--- src/rtl/prach_conv_sched.sv ---
// prach_conv_sched: per-channel FIFOs feeding one round-robin scheduled bus, with frame-sync flush.
module prach_conv_sched #(
    parameter int NUM_CHN    = 4,
    parameter int FIFO_DEPTH = 2
) (
    input  logic                   clk,
    input  logic                   rst_n,
    input  logic [16*NUM_CHN-1:0]  din_dr,
    input  logic [16*NUM_CHN-1:0]  din_di,
    input  logic [NUM_CHN-1:0]     din_dv,
    input  logic                   sync_in,
    output logic [15:0]            dout_dr,
    output logic [15:0]            dout_di,
    output logic                   dout_dv,
    output logic [7:0]             dout_chn,
    output logic                   sync_out,
    output logic [NUM_CHN-1:0]     err_ovf
);
    localparam int AW  = $clog2(FIFO_DEPTH);
    localparam int CW  = AW + 1;
    localparam int CHW = NUM_CHN > 1 ? $clog2(NUM_CHN) : 1;

    logic [31:0]        mem_q [NUM_CHN][FIFO_DEPTH];
    logic [AW-1:0]      wp_q [NUM_CHN];
    logic [AW-1:0]      wp_d [NUM_CHN];
    logic [AW-1:0]      rp_q [NUM_CHN];
    logic [AW-1:0]      rp_d [NUM_CHN];
    logic [CW-1:0]      cnt_q [NUM_CHN];
    logic [CW-1:0]      cnt_d [NUM_CHN];
    logic [NUM_CHN-1:0] ne, pop, acc, ovf_q, ovf_d;
    logic [CHW-1:0]     ptr_q, ptr_d, gnt;
    logic [CHW:0]       k;
    logic               gnt_v;
    logic [15:0]        dr_q, di_q;
    logic [7:0]         chn_q;
    logic               dv_q, sync_q;

    // Scan from the highest offset down so the nearest candidate after ptr is the last one written.
    always_comb begin
        gnt_v = 1'b0;
        gnt   = '0;
        k     = '0;
        for (int c = 0; c < NUM_CHN; c++) ne[c] = cnt_q[c] != CW'(0);
        for (int i = NUM_CHN; i >= 1; i--) begin
            k = {1'b0, ptr_q} + (CHW+1)'(i);
            k = k >= (CHW+1)'(NUM_CHN) ? k - (CHW+1)'(NUM_CHN) : k;
            if (ne[k[CHW-1:0]]) begin
                gnt_v = 1'b1;
                gnt   = k[CHW-1:0];
            end
        end
        gnt_v = gnt_v & ~sync_in;
        ptr_d = sync_in ? CHW'(NUM_CHN-1) : gnt_v ? gnt : ptr_q;
    end

    // Sync flushes by snapping rd to wr; a same-cycle write then lands as the new frame's first entry.
    always_comb begin
        for (int c = 0; c < NUM_CHN; c++) begin
            pop[c]   = gnt_v && gnt == CHW'(c);
            acc[c]   = din_dv[c] && (sync_in || pop[c] || cnt_q[c] != CW'(FIFO_DEPTH));
            cnt_d[c] = (sync_in ? CW'(0) : cnt_q[c] - CW'(pop[c])) + CW'(acc[c]);
            rp_d[c]  = sync_in ? wp_q[c] : rp_q[c] + AW'(pop[c]);
            wp_d[c]  = wp_q[c] + AW'(acc[c]);
            ovf_d[c] = ovf_q[c] | (din_dv[c] & ~acc[c]);
        end
    end

    always_ff @(posedge clk) begin
        for (int c = 0; c < NUM_CHN; c++)
            if (acc[c]) mem_q[c][wp_q[c]] <= {din_di[16*c +: 16], din_dr[16*c +: 16]};
    end

    always_ff @(posedge clk) begin
        if (!rst_n) begin
            for (int c = 0; c < NUM_CHN; c++) begin
                cnt_q[c] <= '0;
                wp_q[c]  <= '0;
                rp_q[c]  <= '0;
            end
            ptr_q  <= CHW'(NUM_CHN-1);
            ovf_q  <= '0;
            dr_q   <= '0;
            di_q   <= '0;
            chn_q  <= '0;
            dv_q   <= 1'b0;
            sync_q <= 1'b0;
        end else begin
            for (int c = 0; c < NUM_CHN; c++) begin
                cnt_q[c] <= cnt_d[c];
                wp_q[c]  <= wp_d[c];
                rp_q[c]  <= rp_d[c];
            end
            ptr_q  <= ptr_d;
            ovf_q  <= ovf_d;
            dv_q   <= gnt_v;
            sync_q <= sync_in;
            if (gnt_v) begin
                {di_q, dr_q} <= mem_q[gnt][rp_q[gnt]];
                chn_q        <= 8'(gnt);
            end
        end
    end

    assign dout_dr  = dr_q;
    assign dout_di  = di_q;
    assign dout_dv  = dv_q;
    assign dout_chn = chn_q;
    assign sync_out = sync_q;
    assign err_ovf  = ovf_q;
endmodule

--- config.mk ---
export PLATFORM = asap7
export DESIGN_NAME = prach_conv_sched
export DESIGN_NICKNAME = d
export VERILOG_FILES = /design/src/rtl/prach_conv_sched.sv
export SDC_FILE = /design/constraint.sdc
export NUM_CORES = 1
export LEC_CHECK = 0
export BUFFER_PORTS_ARGS = -buffer_cell BUFx2_ASAP7_75t_R
export CORE_MARGIN = 2.5
export CORE_UTILIZATION = 60
export CORNER = BC
export CTS_BUF_LIST = BUFx2_ASAP7_75t_R
export DETAILED_ROUTE_END_ITERATION = 12
export GPL_TIMING_DRIVEN = 0
export HOLD_SLACK_MARGIN = 5.0
export PLACE_DENSITY = 0.88
export SETUP_SLACK_MARGIN = 15.0
export SYNTH_ARGS = -nofsm -noshare
export SYNTH_HDL_FRONTEND = slang
export SYNTH_SLANG_ARGS = --single-unit
--- constraint.sdc ---
# times in ps, capacitances in fF
create_clock -name clk -period 380 [get_ports clk]
set_input_delay 57 -clock clk [delete_from_list [all_inputs] [get_ports clk]]
set_output_delay 57 -clock clk [all_outputs]
set_load 0.5 [all_outputs]
==> out/qor.yml, run 1 <==
cells_and_area:
  instances_no_fill: 2328
  multiInputGateArea_um2: 110
  antenna_cells: 0
  n_fill_cell: 1729
  final-seq-area_um2: 91.6
  drive_above_1_share_pct: 47.0
  syn_to_final_growth_pct: 19.4
  final_nets: 2286
critical_path:
  worstSetupStartpointType: "flip-flop"
  crit_chain: "NAND2x1, AOI211x1, OR3x1, AO21x1, BUFx3, AO211x2, BUFx6f, BUFx6f, NAND2x1, OA21x2"
  critPathKind: "reg -> reg"
  crit_path_end_kind: "flip-flop"
  critical_path.max_stage_delay_ps: 53
  cp_max_fo: 10
  critPathSlowestCell: "DFFHQNx1"
  cp_data_required_time_ps: 446
  cp.arrival_ps: 384
  rr_worst_depth: 10
clock_tree:
  cts_buffers: 52
  clk_latency_ps: 81
  cts_hold_buffers: 255
  cts_setup_buffers: 0
  path_clk_slew_ps: 22
  htreeDepth: 2
  cts_resized: 0
  ctsLongestPathBuffers: 3
  cts_tree: "built"
  cts_sinks: 314
  root_buffer: "BUFx2"
worst_hold_path:
  min_path_cells: 4
  min_path_type: "in -> reg"
routing:
  first_iter_violations: 441
  routed_via_density: 7.81
  wl_per_cell_um: 2.62
  drc_errors: 0
  finalWirelength_um: 6110
  final_antenna_net_count: 0
  vias: 18200
  dr.pass1.iters: 6
global_route:
  grt_max_degree: 14
  grt_pass1_wl_um: 9150
  grt_pass1_vias: 16500
  grt_use_total_pct: 12.2
  grt_overflow: 0
yosys:
  synth_flop_cell: "DFFHQNx1"
  yosysWarnings: 1
  yosysMostFrequentCell: "DFFHQNx1"
  avgSynthCellArea_um2: 0.132
  ys_seq_area_share_pct: 41.8
  async_flop_share_pct: 0
  synth.distinct_cells: 35
  yosys-top-cells-count: "DFFHQNx1 (314), OA21x2 (248), AND3x1 (171)"
  syn_area_um2: 219
  yosys.area.top_type: "DFFHQNx1"
  synth_area_leaders: "DFFHQNx1 (42%), OA21x2 (12%), AND3x1 (6.8%)"
  synthCells: 1655
  synth.top_cell.area_share_pct: 41.8
  ys_ff_latch: 314
timing:
  finalClockSkew_ps: 9.47
  finalSetupTns_ps: 0
  setup_viol: 0
  rsz0062_at_grt: "no"
  fmax_mhz: 3140
  slew_viol_final: 0
  finalHoldViolations: 0
  slew_headroom_pct: 74.2
  finalCritPeriodShare_pct: 83.8
  tightest_slew_ps: 82.6
  period_needed_ps: 319
  holdWs_ps: 12.8
place:
  gp_congestion: 0.600
  port_buffers: 172
  dp_hpwl_um: 4590
  dp_cells: 1972
run:
  drv_cap: 0
floorplanning:
  rows: 70
  initial_core_util_pct: 60.8
  coreArea_um2: 360
  ios: 181
  die_height_um: 24.1
  die_w_um: 24.1
  dieArea_um2: 581
pwr:
  powerDensity_nw_per_um2: 16200
  max-vdd-ir-drop_v: 0.00420
  leakage_nw: 159
run_status:
  outcome: "completed"
==> layer usage <==
layer | wire length [um] | GRT usage [%] | vias up
M1 | - | - | 6809
M4 | 1020 | 4.57 | 206
M2 | 2020 | 27.4 | 9578
M3 | 2830 | 24.3 | 1584
M5 | 231 | 3.12 | 2
M7 | 0 | 0 | -
M6 | 0 | 0 | 0
==> cell families after synthesis <==
family	Yosys count	share of synthesized area, %
xor+xnor	4	0.293
simple gates	512	20.7
other cells	1	0.0200
flops	314	41.8
buf+inv	229	8.13
compound gates	595	29.0
==> per-stage QoR <==
| stage | instance area (um2) | setup WS, ps | utilization, % | total power (W) |
|---|---|---|---|---|
| after floorplan | 219 | 111 | - | 0.00315 |
| after global routing | 262 | 60.1 | 72.6 | 0.00434 |
| after global placement | 236 | 78.5 | 65.5 | 0.00342 |
| after detailed placement | 236 | 77.0 | 65.5 | 0.00344 |
| final | 262 | 61.4 | 72.6 | 0.00423 |
| after CTS | 261 | 73.1 | 72.4 | 0.00419 |
==> flip-flops by register name, indices dropped and copies added (netlist names) <==
signal,count
mem_q,256
dout_di,16
dout_dr,16
cnt_q,8
err_ovf,4
rp_q,4
wp_q,4
dout_chn,2
ptr_q,2
dout_dv,1
sync_out,1
==> cell type report <==
type                       count  share of cell area [%]
multi-input combinational   1111                    41.9
sequential                   314                    35.0
timing repair buffer         437                    12.2
buffer                       166                    5.75
clock buffer                  77                    2.14
tap                          140                    1.56
inverter                      63                    1.05
clock inverter                14                   0.318
tie                            6                   0.100
==> worst max-delay path, delay by kind of cell (launching register included) <==
family	cells	cell delay (ps)
AO/OA/AOI/OAI	4	105
AND/OR/NAND/NOR	3	76
buffers and inverters	3	57
flip-flops	1	53
==> placed cells by master (no fill, tap or decap) <==
master / Yosys / routed
BUFx2: 113 / 627
DFFHQNx1: 314 / 314
OA21x2: 248 / 248
AND3x1: 171 / 171
NAND2x1: 170 / 170
AO21x1: 170 / 170
NOR2x1: 103 / 103
AO221x1: 68 / 68
INVx1: 63 / 63
OA211x2: 42 / 42
AOI21x1: 36 / 36
OR4x1: 33 / 33
BUFx3: 30 / 30
AND2x2: 17 / 17
AO21x2: 13 / 13
INVx2: 0 / 13
BUFx12f: 9 / 9
OR3x1: 8 / 8
BUFx4f: 7 / 7
BUFx6f: 7 / 7
TIELOx1: 1 / 6
AND4x1: 5 / 5
AO211x2: 5 / 5
AO22x1: 4 / 4
OR2x2: 2 / 2
AO32x1: 2 / 2
AND4x2: 2 / 2
XOR2x2: 2 / 2
XNOR2x2: 2 / 2
AOI211x1: 2 / 2
AOI22x1: 1 / 1
AND3x2: 1 / 1
OA31x2: 1 / 1
OAI21x1: 1 / 1
AOI221x1: 1 / 1
OAI22x1: 1 / 1
INVx3: 0 / 1
==> final timing paths <==
path / from / endpoint / slack (ps)
max: cnt_q[3][0] / mem_q[3][55] / 61
min: din_di[33] / mem_q[2][17] / 13
max reg2reg: cnt_q[3][0] / mem_q[3][55] / 61
min reg2reg: mem_q[3][52] / mem_q[3][52] / 45
==> power breakdown <==
part	total, W	switching (W)	internal (W)
logic	0.00169	0.000789	0.000898
registers	0.00180	0.000179	0.00162
clock network	0.000743	0.000469	0.000275
total	0.00423	0.00144	0.00280
Note: power is estimated with default switching activity, not from simulation.
==> run 2: changes to the inputs <==
--- a/config.mk
+++ b/config.mk
@@ -7,13 +7,13 @@
 export LEC_CHECK = 0
 export BUFFER_PORTS_ARGS = -buffer_cell BUFx2_ASAP7_75t_R
 export CORE_MARGIN = 2.5
-export CORE_UTILIZATION = 60
+export CORE_UTILIZATION = 55
 export CORNER = BC
 export CTS_BUF_LIST = BUFx2_ASAP7_75t_R
 export DETAILED_ROUTE_END_ITERATION = 12
 export GPL_TIMING_DRIVEN = 0
 export HOLD_SLACK_MARGIN = 5.0
-export PLACE_DENSITY = 0.88
+export PLACE_DENSITY = 0.85
 export SETUP_SLACK_MARGIN = 15.0
 export SYNTH_ARGS = -nofsm -noshare
 export SYNTH_HDL_FRONTEND = slang
==> constraint.sdc (replaced) <==
# times in ps, capacitances in fF
create_clock -name clk -period 290 [get_ports clk]
set_input_delay 43.5 -clock clk [delete_from_list [all_inputs] [get_ports clk]]
set_output_delay 43.5 -clock clk [all_outputs]
set_load 0.5 [all_outputs]
==> run 2 against run 1 <==
Compared with the run above:
- die area increased by 7.2%
- largest power group is now combinational cells
- flip-flop and latch count stayed put
- cell count is 7.3% higher
- combinational power up 41%
- largest cell class unchanged
==> out/qor.yml, run 2 (synthesis gave the netlist of run 1 again) <==
routing:
  vias: 19300  # was 18200
  finalWirelength_um: 6630  # was 6110 um
  first_iter_violations: 530  # was 441
  m4_length_um: 1040  # was 1020 um
  m3_length_um: 3160  # was 2830 um
  drc_errors: 0  # unchanged
  wl_m2_um: 2170  # was 2020 um
  dr.pass1.iters: 4  # was 6
  routed_via_density: 7.71  # was 7.81
  wl_per_cell_um: 2.65  # was 2.62 um
  final_antenna_net_count: 0  # unchanged
floorplanning:
  ios: 181  # unchanged
  initial_core_util_pct: 55.9  # was 60.8%
  die_height_um: 25.0  # was 24.1 um
  dieArea_um2: 623  # was 581 um2
  die_w_um: 25.0  # was 24.1 um
  coreArea_um2: 392  # was 360 um2
  rows: 73  # was 70
critical_path:
  cp_max_fo: 10  # unchanged
  critPathKind: "reg -> reg"  # unchanged
  cp_data_required_time_ps: 363  # was 446 ps
  cp.arrival_ps: 352  # was 384 ps
  crit_path_end_kind: "flip-flop"  # unchanged
  worstSetupStartpointType: "flip-flop"  # unchanged
cells_and_area:
  largest_reg_flops: 256  # unchanged
  n_fill_cell: 1777  # was 1729
  final_cell_area_um2: 280  # was 262 um2
  drive_above_1_share_pct: 51.6  # was 47.0%
  antenna_cells: 0  # unchanged
  syn_to_final_growth_pct: 28.0  # was 19.4%
  final_cell_mix: "BUFx2 (714), DFFHQNx1 (311), OA21x2 (248)"  # was BUFx2 (627), DFFHQNx1 (314), OA21x2 (248)
  layout_commonest_cell: "BUFx2"  # unchanged
  final_nets: 2468  # was 2286
timing:
  finalHoldViolations: 0  # unchanged
  setup_viol: 0  # unchanged
  tightest_slew_ps: 60.0  # was 82.6 ps
  slew_headroom_pct: 81.2  # was 74.2%
  rsz0062_at_grt: "yes"  # was no
  holdWs_ps: 11.2  # was 12.8 ps
  slew_viol_final: 0  # unchanged
  fmax_mhz: 3580  # was 3140 MHz
  finalCritPeriodShare_pct: 96.3  # was 83.8%
  period_needed_ps: 279  # was 319 ps
  finalClockSkew_ps: 8.36  # was 9.47 ps
place:
  dp_hpwl_um: 4650  # was 4590 um
  gp_congestion: 0.605  # was 0.600
  place_area_um2: 236  # about the same
  port_buffers: 172  # unchanged
run:
  drv_cap: 0  # unchanged
global_route:
  m4_usage_pct: 3.97  # was 4.57%
  grt_use_total_pct: 12.0  # was 12.2%
  grt_pass1_vias: 17400  # was 16500
  grt_max_degree: 15  # was 14
  grt_pass1_wl_um: 9580  # was 9150 um
  use_m3_pct: 24.5  # was 24.3%
  grt_overflow: 0  # unchanged
  grtUsagem2_pct: 26.8  # was 27.4%
  busiest_layer: "M2"  # unchanged
clock_tree:
  cts_tree: "built"  # unchanged
  clk_latency_ps: 81  # about the same
  ctsLongestPathBuffers: 3  # unchanged
  path_clk_slew_ps: 18  # was 22 ps
  cts_buffers: 53  # was 52
  htreeDepth: 2  # unchanged
  cts_sinks: 314  # unchanged
  root_buffer: "BUFx2"  # unchanged
pwr:
  powerDensity_nw_per_um2: 20200  # was 16200 nW/um2
  leakage_nw: 177  # was 159 nW
  max-vdd-ir-drop_v: 0.00612  # was 0.00420 V
run_status:
  outcome: "completed"  # unchanged
worst_hold_path:
  min_path_type: "in -> reg"  # unchanged
-- run 2: cell types whose count changed in the layout (fill, tap and decap cells not counted), moves of 6 or more --
| cell | before | now |
|---|---|---|
| NAND2x2 | 0 | 15 |
| BUFx2 | 627 | 714 |
| BUFx4f | 7 | 13 |
| BUFx6f | 7 | 34 |
| NAND2x1 | 170 | 155 |
| BUFx3 | 30 | 69 |
| BUFx12f | 9 | 22 |
| INVx2 | 13 | 4 |
-- run 2: worst paths after layout --
check	start	endpoint	slack, ps	cells after the start
worst max-delay path	cnt_q[0][1]	mem_q[1][24]	11	11
worst min-delay path	din_dv[0]	err_ovf[0]	11	4
worst max register to register	cnt_q[0][1]	mem_q[1][24]	11	11
worst min register to register	mem_q[3][62]	mem_q[3][62]	44	2
-- run 2: layout make-up --
class,instances,area [um2],share of cell area (%)
sequential,314,91.6,32.7
multi-input combinational,1111,111,39.5
tap,146,4.26,1.52
timing repair buffer,619,46.8,16.7
tie,6,0.262,0.0936
inverter,63,2.76,0.983
buffer,165,18.6,6.63
clock inverter,6,0.394,0.140
clock buffer,68,4.96,1.77
-- run 2: per-layer routing --
layer | up-vias | share of wire (%)
M7 | - | 0
M4 | 236 | 16
M1 | 7155 | -
M3 | 1715 | 48
M5 | 2 | 3.8
M6 | 0 | 0.075
M2 | 10200 | 33
-- run 2: critical path, stage by stage (launching register included) --
cell and delay [ps]:
DFFHQNx1 37, BUFx3 18, AND4x2 35, AO211x2 33, AO21x2 23, AO21x1 15, BUFx6f 14, AO211x2 27
BUFx6f 17, BUFx6f 22, NAND2x1 8, OA21x2 13
-- run 2: power by group --
part,leakage [nW],internal (W),switching (W)
Combinational,127,0.00130,0.00109
Sequential,47.5,0.00213,0.000240
Clock,3.20,0.000315,0.000587
Total,177,0.00374,0.00192
-- run 2: what timing repair did --
item	CTS	global route
resized for setup	67	80
hold endpoints to repair	269	3
hold buffers	390	3
setup buffers	16	28
gates cloned	4	6
setup endpoints to repair	288	242
pin swaps	8	9
-- run 2: through the flow --
step / worst slack [ps] / power [W] / setup TNS (ps) / util, % / cells
3_3_place_gp: -14.7 / 0.00449 / -642 / 60.3 / 1978
5_1_grt: 6.64 / 0.00579 / 0 / 71.6 / 2498
4_1_cts: 11.9 / 0.00552 / 0 / 70.0 / 2462
6_report: 10.6 / 0.00566 / 0 / 71.6 / 2498
3_5_place_dp: -15.5 / 0.00451 / -746 / 60.3 / 1978
2_1_floorplan: 20.9 / 0.00413 / 0 / - / 1660
==> run 3: changes to the inputs <==
--- a/config.mk
+++ b/config.mk
@@ -7,13 +7,13 @@
 export LEC_CHECK = 0
 export BUFFER_PORTS_ARGS = -buffer_cell BUFx2_ASAP7_75t_R
 export CORE_MARGIN = 2.5
-export CORE_UTILIZATION = 55
+export CORE_UTILIZATION = 35
 export CORNER = BC
 export CTS_BUF_LIST = BUFx2_ASAP7_75t_R
 export DETAILED_ROUTE_END_ITERATION = 12
 export GPL_TIMING_DRIVEN = 0
 export HOLD_SLACK_MARGIN = 5.0
-export PLACE_DENSITY = 0.85
+export PLACE_DENSITY = 0.59
 export SETUP_SLACK_MARGIN = 15.0
 export SYNTH_ARGS = -nofsm -noshare
 export SYNTH_HDL_FRONTEND = slang
==> constraint.sdc (replaced) <==
# times in ps, capacitances in fF
create_clock -name clk -period 350 [get_ports clk]
set_input_delay 52.5 -clock clk [delete_from_list [all_inputs] [get_ports clk]]
set_output_delay 52.5 -clock clk [all_outputs]
set_load 0.5 [all_outputs]
==> run 3 against run 2 <==
Compared with the run above:
- wire length up 5.1%
- clock-buffer cell count up 18
- critical path depth unchanged
- worst hold slack better by 2.0 ps
- die area up 45%
- via count down 3.5%
- clock skew down 0.19 ps
- combinational power down 19%
- non-clock buffer count down 4
==> out/qor.yml, run 3 (synthesis gave the netlist of run 1 again) <==
clock_tree:
  htreeDepth: 2  # unchanged
  path_clk_slew_ps: 19  # was 18 ps
  ctsLongestPathBuffers: 3  # unchanged
  cts_tree: "built"  # unchanged
  cts_buffers: 56  # was 53
  cts_sinks: 314  # unchanged
  cts_hold_buffers: 354  # was 390
  root_buffer: "BUFx2"  # unchanged
  cts_resized: 0  # was 67
  cts_setup_buffers: 0  # was 16
  clk_latency_ps: 80  # was 81 ps
critical_path:
  critPathSlowestCell: "DFFHQNx1"  # unchanged
  crit_chain: "NAND2x1, AOI211x1, OR3x1, AO21x1, BUFx3, AO211x2, BUFx6f, BUFx6f, NAND2x1, OA21x2, BUFx2"  # was BUFx3, AND4x2, AO211x2, AO21x2, AO21x1, BUFx6f, AO211x2, BUFx6f, BUFx6f, NAND2x1, OA21x2
  crit_path_end_kind: "flip-flop"  # unchanged
  worstSetupStartpointType: "flip-flop"  # unchanged
  cp_max_fo: 10  # unchanged
  cp_data_required_time_ps: 419  # was 363 ps
  critPathKind: "reg -> reg"  # unchanged
  cp.arrival_ps: 403  # was 352 ps
  critical_path.max_stage_delay_ps: 54  # was 37 ps
timing:
  period_needed_ps: 334  # was 279 ps
  slew_headroom_pct: 71.0  # was 81.2%
  finalClockSkew_ps: 8.17  # was 8.36 ps
  finalCritPeriodShare_pct: 95.5  # was 96.3%
  rsz0062_at_grt: "no"  # was yes
  setup_viol: 0  # unchanged
  finalHoldViolations: 0  # unchanged
  slew_viol_final: 0  # unchanged
  tightest_slew_ps: 92.8  # was 60.0 ps
  setup_ws_ps: 15.9  # was 10.6 ps
  finalSetupTns_ps: 0  # unchanged
  fmax_mhz: 2990  # was 3580 MHz
cells_and_area:
  multiInputGateArea_um2: 110  # was 111 um2
  n_fill_cell: 3174  # was 1777
  final-seq-area_um2: 91.6  # about the same
  syn_to_final_growth_pct: 26.0  # was 28.0%
  layout_commonest_cell: "BUFx2"  # unchanged
  largest_reg_flops: 256  # unchanged
  final_nets: 2467  # was 2468
  instances_no_fill: 2550  # was 2498
  final_cell_mix: "BUFx2 (813), DFFHQNx1 (314), OA21x2 (248)"  # was BUFx2 (714), DFFHQNx1 (311), OA21x2 (248)
  antenna_cells: 0  # unchanged
  drive_above_1_share_pct: 51.1  # was 51.6%
pwr:
  netSwitchingFraction_pct: 33.8  # about the same
  powerDensity_nw_per_um2: 17100  # was 20200 nW/um2
  p_switching_w: 0.00160  # was 0.00192 W
  leakage_nw: 167  # was 177 nW
  internal-power_w: 0.00313  # was 0.00374 W
  sequentialPowerShare_pct: 41.3  # was 41.8%
  p_comb_share_pct: 41.0  # was 42.2%
  p_clk_share_pct: 17.7  # was 15.9%
  max-vdd-ir-drop_v: 0.00340  # was 0.00612 V
global_route:
  grt_max_degree: 15  # unchanged
  grt_pass1_wl_um: 9910  # was 9580 um
  grt_pass1_vias: 16600  # was 17400
  grt_overflow: 0  # unchanged
  grt_use_total_pct: 8.84  # was 12.0%
routing:
  vias: 18600  # was 19300
  final_antenna_net_count: 0  # unchanged
  routed_via_density: 7.30  # was 7.71
  dr.pass1.iters: 4  # unchanged
  wl_per_cell_um: 2.73  # was 2.65 um
  finalWirelength_um: 6970  # was 6630 um
  first_iter_violations: 360  # was 530
  drc_errors: 0  # unchanged
run_status:
  outcome: "completed"  # unchanged
floorplanning:
  die_w_um: 30.0  # was 25.0 um
  die_height_um: 30.0  # was 25.0 um
  dieArea_um2: 901  # was 623 um2
  initial_core_util_pct: 35.7  # was 55.9%
  coreArea_um2: 613  # was 392 um2
  ios: 181  # unchanged
  rows: 91  # was 73
place:
  dp_cells: 2014  # was 1978
  dp_worst_setup_slack_ps: 37.3  # was -15.5 ps
  dp_hpwl_um: 5300  # was 4650 um
  gp_congestion: 0.590  # was 0.605
  port_buffers: 172  # unchanged
run:
  drv_cap: 0  # unchanged
worst_hold_path:
  min_path_type: "in -> reg"  # unchanged
## run 3: power groups by stage
stage          clock, W  combinational [W]  sequential (W)
2_1_floorplan         0            0.00146         0.00196
5_1_grt        0.000894            0.00201         0.00196
6_report       0.000836            0.00194         0.00195
3_3_place_gp          0            0.00176         0.00200
4_1_cts        0.000841            0.00191         0.00195
3_5_place_dp          0            0.00177         0.00200
## run 3: final timing paths
| kind | from | endpoint | slack (ps) | depth (start not counted) |
|---|---|---|---|---|
| min | din_dr[12] | mem_q[0][12] | 13 | 4 |
| max reg2reg | cnt_q[3][0] | mem_q[3][56] | 16 | 11 |
| max | cnt_q[3][0] | mem_q[3][56] | 16 | 11 |
| min reg2reg | mem_q[3][9] | mem_q[3][9] | 45 | 2 |
## run 3: layer usage
layer / global-route usage [%] / up-vias / routed length (um)
M1: - / 7170 / -
M2: 20.9 / 10200 / 2890
M3: 16.9 / 1043 / 3160
M4: 2.44 / 218 / 610
M5: 2.88 / 4 / 304
M6: 0 / 0 / 0
M7: 0 / - / 0
## run 3: per-stage QoR
step	hold WS [ps]	instance area (um2)	utilization, %	total power, W
final	13.2	276	45.1	0.00473
after global routing	5.13	276	45.1	0.00487
after CTS	5.01	270	44.0	0.00470
after detailed placement	44.3	237	38.7	0.00377
after global placement	44.2	237	38.7	0.00376
after floorplan	43.1	219	-	0.00342
## run 3: final cells by class
cell class,count,area share (%)
Multi-Input combinational cell,1111,39.7
Sequential cell,314,33.2
Timing Repair Buffer,614,16.2
Buffer,166,5.45
Clock buffer,86,2.27
Tap cell,182,1.92
Inverter,63,0.998
Clock inverter,8,0.174
Tie cell,6,0.0950
## run 3: critical path: cells and delay by family (launching register included)
kind | cells | cell delay (ps)
flops | 1 | 54
buf+inv | 4 | 70
compound gates | 4 | 108
simple gates | 3 | 78
